===== src/rtl/cordic_scheduler.sv =====
// Round-robin arbiter that time-shares one iterative CORDIC engine.
// One request in flight; watchdog turns a silent engine into an error reply.
module cordic_scheduler #(
    parameter int NREQ    = 4,
    parameter int IDW     = 2,
    parameter int TIMEOUT = 16
) (
    input  logic              clk,
    input  logic              rst,
    input  logic [NREQ-1:0]   req_valid,
    input  logic [8*NREQ-1:0] req_angle,
    output logic [NREQ-1:0]   req_ready,
    output logic              resp_valid,
    input  logic              resp_ready,
    output logic [IDW-1:0]    resp_id,
    output logic [7:0]        resp_sine,
    output logic [7:0]        resp_cosine,
    output logic              resp_err,
    output logic              core_start,
    output logic [7:0]        core_angle,
    input  logic              core_done,
    input  logic [7:0]        core_sine,
    input  logic [7:0]        core_cosine,
    output logic              busy
);

    localparam int IW = (NREQ > 1) ? $clog2(NREQ) : 1;
    localparam int CW = (TIMEOUT > 1) ? $clog2(TIMEOUT) : 1;
    localparam logic [CW-1:0] LAST = CW'(TIMEOUT - 1);

    typedef enum logic [1:0] {
        S_IDLE,
        S_ISSUE,
        S_WAIT,
        S_RESP
    } state_t;

    state_t          r_state;
    state_t          w_next;
    logic [IDW-1:0]  r_ptr;
    logic [CW-1:0]   r_cnt;
    logic [7:0]      r_angle;
    logic [IDW-1:0]  r_id;
    logic [7:0]      r_sine;
    logic [7:0]      r_cos;
    logic            r_err;

    logic            w_any;
    logic [IDW-1:0]  w_grant;
    logic [IW-1:0]   w_idx;
    logic [NREQ-1:0] w_onehot;
    logic [7:0]      w_angle;
    logic            w_timeout;

    // Search downward so the nearest valid index after the pointer wins.
    always_comb begin
        w_any   = 1'b0;
        w_grant = '0;
        w_idx   = '0;
        for (int k = NREQ; k >= 1; k--) begin
            w_idx = IW'((int'(r_ptr) + k) % NREQ);
            if (req_valid[w_idx]) begin
                w_any   = 1'b1;
                w_grant = IDW'(w_idx);
            end
        end
    end

    always_comb begin
        w_onehot = '0;
        w_angle  = '0;
        for (int i = 0; i < NREQ; i++) begin
            if (w_any && w_grant == IDW'(i)) begin
                w_onehot[i] = 1'b1;
                w_angle     = req_angle[i*8 +: 8];
            end
        end
    end

    assign w_timeout = (r_cnt == LAST);

    always_comb begin
        w_next = r_state;
        unique case (r_state)
            S_IDLE:  if (w_any) w_next = S_ISSUE;
            S_ISSUE: w_next = S_WAIT;
            S_WAIT:  if (core_done || w_timeout) w_next = S_RESP;
            S_RESP:  if (resp_ready) w_next = S_IDLE;
            default: w_next = S_IDLE;
        endcase
    end

    always_ff @(posedge clk) begin
        if (!rst) begin
            r_state <= S_IDLE;
            r_ptr   <= IDW'(NREQ - 1);
            r_cnt   <= '0;
            r_angle <= '0;
            r_id    <= '0;
            r_sine  <= '0;
            r_cos   <= '0;
            r_err   <= 1'b0;
        end else begin
            r_state <= w_next;
            unique case (r_state)
                S_IDLE: begin
                    if (w_any) begin
                        r_angle <= w_angle;
                        r_id    <= w_grant;
                        r_ptr   <= w_grant;
                    end
                end
                S_ISSUE: r_cnt <= '0;
                S_WAIT: begin
                    if (core_done) begin
                        r_sine <= core_sine;
                        r_cos  <= core_cosine;
                        r_err  <= 1'b0;
                    end else if (w_timeout) begin
                        r_sine <= '0;
                        r_cos  <= '0;
                        r_err  <= 1'b1;
                    end else begin
                        r_cnt  <= r_cnt + 1'b1;
                    end
                end
                default: ;
            endcase
        end
    end

    // Grant is combinational but masked while reset is asserted.
    assign req_ready   = (rst && r_state == S_IDLE) ? w_onehot : '0;
    assign core_start  = (r_state == S_ISSUE);
    assign core_angle  = r_angle;
    assign resp_valid  = (r_state == S_RESP);
    assign resp_id     = r_id;
    assign resp_sine   = r_sine;
    assign resp_cosine = r_cos;
    assign resp_err    = r_err;
    assign busy        = (r_state != S_IDLE);

endmodule

===== config.mk =====
export PLATFORM = ihp-sg13g2
export DESIGN_NAME = cordic_scheduler
export DESIGN_NICKNAME = d
export VERILOG_FILES = /design/src/rtl/cordic_scheduler.sv
export SDC_FILE = /design/constraint.sdc
export NUM_CORES = 1
export LEC_CHECK = 0
export BUFFER_PORTS_ARGS = -buffer_cell sg13g2_buf_2
export CAP_MARGIN = 20
export CORE_MARGIN = 30
export CORE_UTILIZATION = 46
export DETAILED_ROUTE_END_ITERATION = 10
export PLACE_DENSITY = 0.89
export SKIP_LAST_GASP = 1
export SLEW_MARGIN = 10
export SYNTH_ARGS = -nofsm -noshare
export SYNTH_HDL_FRONTEND = slang
export SYNTH_SLANG_ARGS = --single-unit
export TNS_END_PERCENT = 1

===== constraint.sdc =====
create_clock -name clk -period 1.1 [get_ports clk]
set_clock_uncertainty 0.2 [all_clocks]
set_input_delay 0.11 -clock clk [delete_from_list [all_inputs] [get_ports clk]]
set_output_delay 0.11 -clock clk [all_outputs]
set_load 0.01 [all_outputs]

==> impl_metrics.toml <==
[status]
run_status = "finished with violations"
violations = "setup timing"

[timing]
hold_viol_final = 0
max_freq_mhz = 725.0
worst_pin_slew_ps = 190.5
slew_headroom = 0.9240
rsz0062_at_grt = "true"
setup_violations = 36
finalWorstSetupSlack_ps = -279.2
maxSlewViolCount = 0
drv_fanout = 0
whs_ps = 9.141
fin_crit_sh = 1.254
fin_crit_ps = 1379

[routing]
drtIter0Drc = 243
wl_per_cell_um = 26.25
via_count = 2752
via_per_inst = 5.698
ant_nets = 0
route.detailed.drc = 0
drtPass1Iterations = 4
routed_wl_mm = 12.68

[floorplanning]
start_util = 0.4703
io_pins = 90
die_x_um = 152.2
die-area_sq_mm = 0.02317
num_rows = 24
die_h_um = 152.2
nWellTaps = 0
coreArea_sq_mm = 0.008317

[setup_path]
crit_required_ps = 790
crit_fanout = 6
cp_top_family = "simple AND/OR/NAND/NOR gates"
cp.arrival_ps = 1070
slowest_delay_ps = 220
start_kind = "register"
cp_slowest_cell = "dfrbpq_2"
timing.critical_path.from = "r_ptr[1]"
rrSetupSlack_ps = -190
r2r-start = "r_ptr[1]"
cp_cell_sequence = "buf_8 -> or3_1 -> a22oi_1 -> and4_1 -> buf_2"
r2r-end = "core_angle[0]"
path_class = "reg2out"
critPathCapture = "req_ready[2]"
worstSetupEndpointType = "output pin"
path_buf_inv = 2
path_depth = 5
reg2reg_depth = 6

[layout]
nNetsFinal = 536
synthToLayoutAreaGrowth_pct = 59.14
layout-drive-gt1-share = 0.2878
antenna_cells = 0

[clock_tree]
numCtsBuffers = 9
cts_sinks = 35
cts_buffer_depth = 2
cts_max_level = 3
clkLatencyLatePin_ps = 220
clk_pin_slew_worst_paths_ps = 40
cts_tree = "built"
cts_root_buffer = "buf_4"

[place]
place.gp.congestion = 0.5538
numPortBuffers = 89
dp_hpwl_mm = 9.704

[power_and_ir_drop]
p_int_mw = 2.647
p_per_area_mw_per_mm2 = 557.3
power_switching_uw = 822.4
p_clk_frac = 0.177
pwr-share-seq = 0.553
leakage_nw = 184.3
ir_drop_mv = 5.780
p_sw_frac = 0.2371
p_comb_frac = 0.270
total_power_mw = 3.469

[grt]
track_usage = 0.07244
grt_max_degree = 9
grt_pass1_vias = 2736
grt_pass1_wl_mm = 19.22
antenna_found_initial = 0
globalRouteOverflowTotal = 0

[logic_synthesis]
synthFlopType = "dfrbpq_1"
yosys.area.top_type = "dfrbpq_1"
synth.area.top_cells = "dfrbpq_1, o21ai_1, a21oi_1, nor2_1, a22oi_1"
ys_types = 28
synth.most_common_cell = "o21ai_1"
ys_seq_area_frac = 0.4384
synth_seq_cells = 35
synth.avg_cell_area_sq_um = 14.65
synth_area_sq_mm = 0.003912
yosysWarnings = 1
synth_top_area_share = 0.4384
synthCells = 267
synth_common_cells = "o21ai_1, dfrbpq_1, nor2_1"

[job]
drv_cap = 0

[hold_path]
hold_path.class = "in2reg"
[flip-flops by register name (all words and copies together) (netlist names)]
name,count
resp_err,1
r_state,2
resp_cosine,8
resp_sine,8
resp_id,2
r_ptr,2
r_cnt,4
core_angle,8
[cell families after synthesis]
family	Yosys count	synth area share
AO/OA/AOI/OAI	102	0.2605
buffers and inverters	29	0.06866
flip-flops	35	0.4384
other	1	0.001856
AND/OR/NAND/NOR	100	0.2306
[power groups by stage]
| stage | Sequential (mW) | Combinational, mW | Clock (mW) |
|---|---|---|---|
| global placement | 1.93 | 0.781 | 0 |
| detailed placement | 1.93 | 0.805 | 0 |
| finish | 1.92 | 0.938 | 0.614 |
| global route | 1.92 | 1.02 | 0.674 |
| floorplan | 1.94 | 0.420 | 0 |
| CTS | 1.92 | 0.911 | 0.623 |
[routing by layer]
layer | wire [um] | vias to the layer above | global-route usage
Metal1 | - | 1383 | -
Metal2 | 7272 | 1234 | 0.2042
Metal3 | 4692 | 135 | 0.09715
Metal4 | 715 | 0 | 0.001350
Metal5 | 0 | - | 0
[worst min path at each step]
| stage | start | to | slack, ps | cells past startpoint |
|---|---|---|---|---|
| after floorplan | core_cosine[0] | resp_cosine[0] | 40 | 2 |
| after global placement | resp_err | resp_err | 90 | 2 |
| after detailed placement | resp_id[1] | resp_id[1] | 90 | 2 |
| after CTS | req_angle[22] | core_angle[6] | 1 | 5 |
| after global routing | req_angle[20] | core_angle[4] | 20 | 5 |
| final | req_angle[22] | core_angle[6] | 9 | 5 |
[final cells by class]
type / count / area [sq um]
Fill cell: 369 / 2092
Inverter: 10 / 58.06
Sequential cell: 35 / 1718
Clock buffer: 9 / 130.6
Tie cell: 35 / 254.0
Timing Repair Buffer: 187 / 2097
Multi-Input combinational cell: 202 / 1940
Clock inverter: 5 / 27.22
[through the flow]
stage / util / TNS, ps / cell area, sq um / cells / setup WS [ps]
global placement: 0.6486 / -690.7 / 5394 / 426 / -81.20
finish: 0.7485 / -3584 / 6225 / 483 / -279.2
detailed placement: 0.6486 / -1560 / 5394 / 426 / -155.8
floorplan: - / -182.2 / 4169 / 301 / -17.97
CTS: 0.7443 / -3322 / 6191 / 480 / -287.3
global route: 0.7485 / -5665 / 6225 / 483 / -336.3
[worst min-delay path: stages]
cell     delay [ps]
buf_2            60
o21ai_1          40
a21oi_1          30
o21ai_1          90
a21oi_1          60
[timing repair]
| item | 4_1_cts | 5_1_grt |
|---|---|---|
| endpoints found under the setup margin | 33 | 40 |
| pin swaps | 3 | 3 |
| cloned | 0 | 0 |
| setup buffers | 5 | 2 |
| resized for setup | 5 | 1 |
| endpoints found under the hold margin | 30 | 1 |
| hold buffers | 35 | 1 |
[layout by cell type, fill, tap and decap left out, drive strengths merged]
master | netlist | routed
buf | 19 | 160
o21ai | 49 | 49
dlygate4sd3 | 0 | 36
tiehi | 1 | 35
dfrbpq | 35 | 35
nor2 | 31 | 31
a21oi | 26 | 26
a22oi | 17 | 17
nand3 | 17 | 17
inv | 10 | 15
nor2b | 14 | 14
and2 | 12 | 12
a221oi | 9 | 9
nor3 | 7 | 7
nand2 | 4 | 4
or2 | 3 | 3
and4 | 3 | 3
nand2b | 2 | 2
and3 | 2 | 2
or3 | 2 | 2
nor4 | 2 | 2
nand4 | 1 | 1
a21o | 1 | 1
No activity file was read; power rests on OpenSTA's default activity.
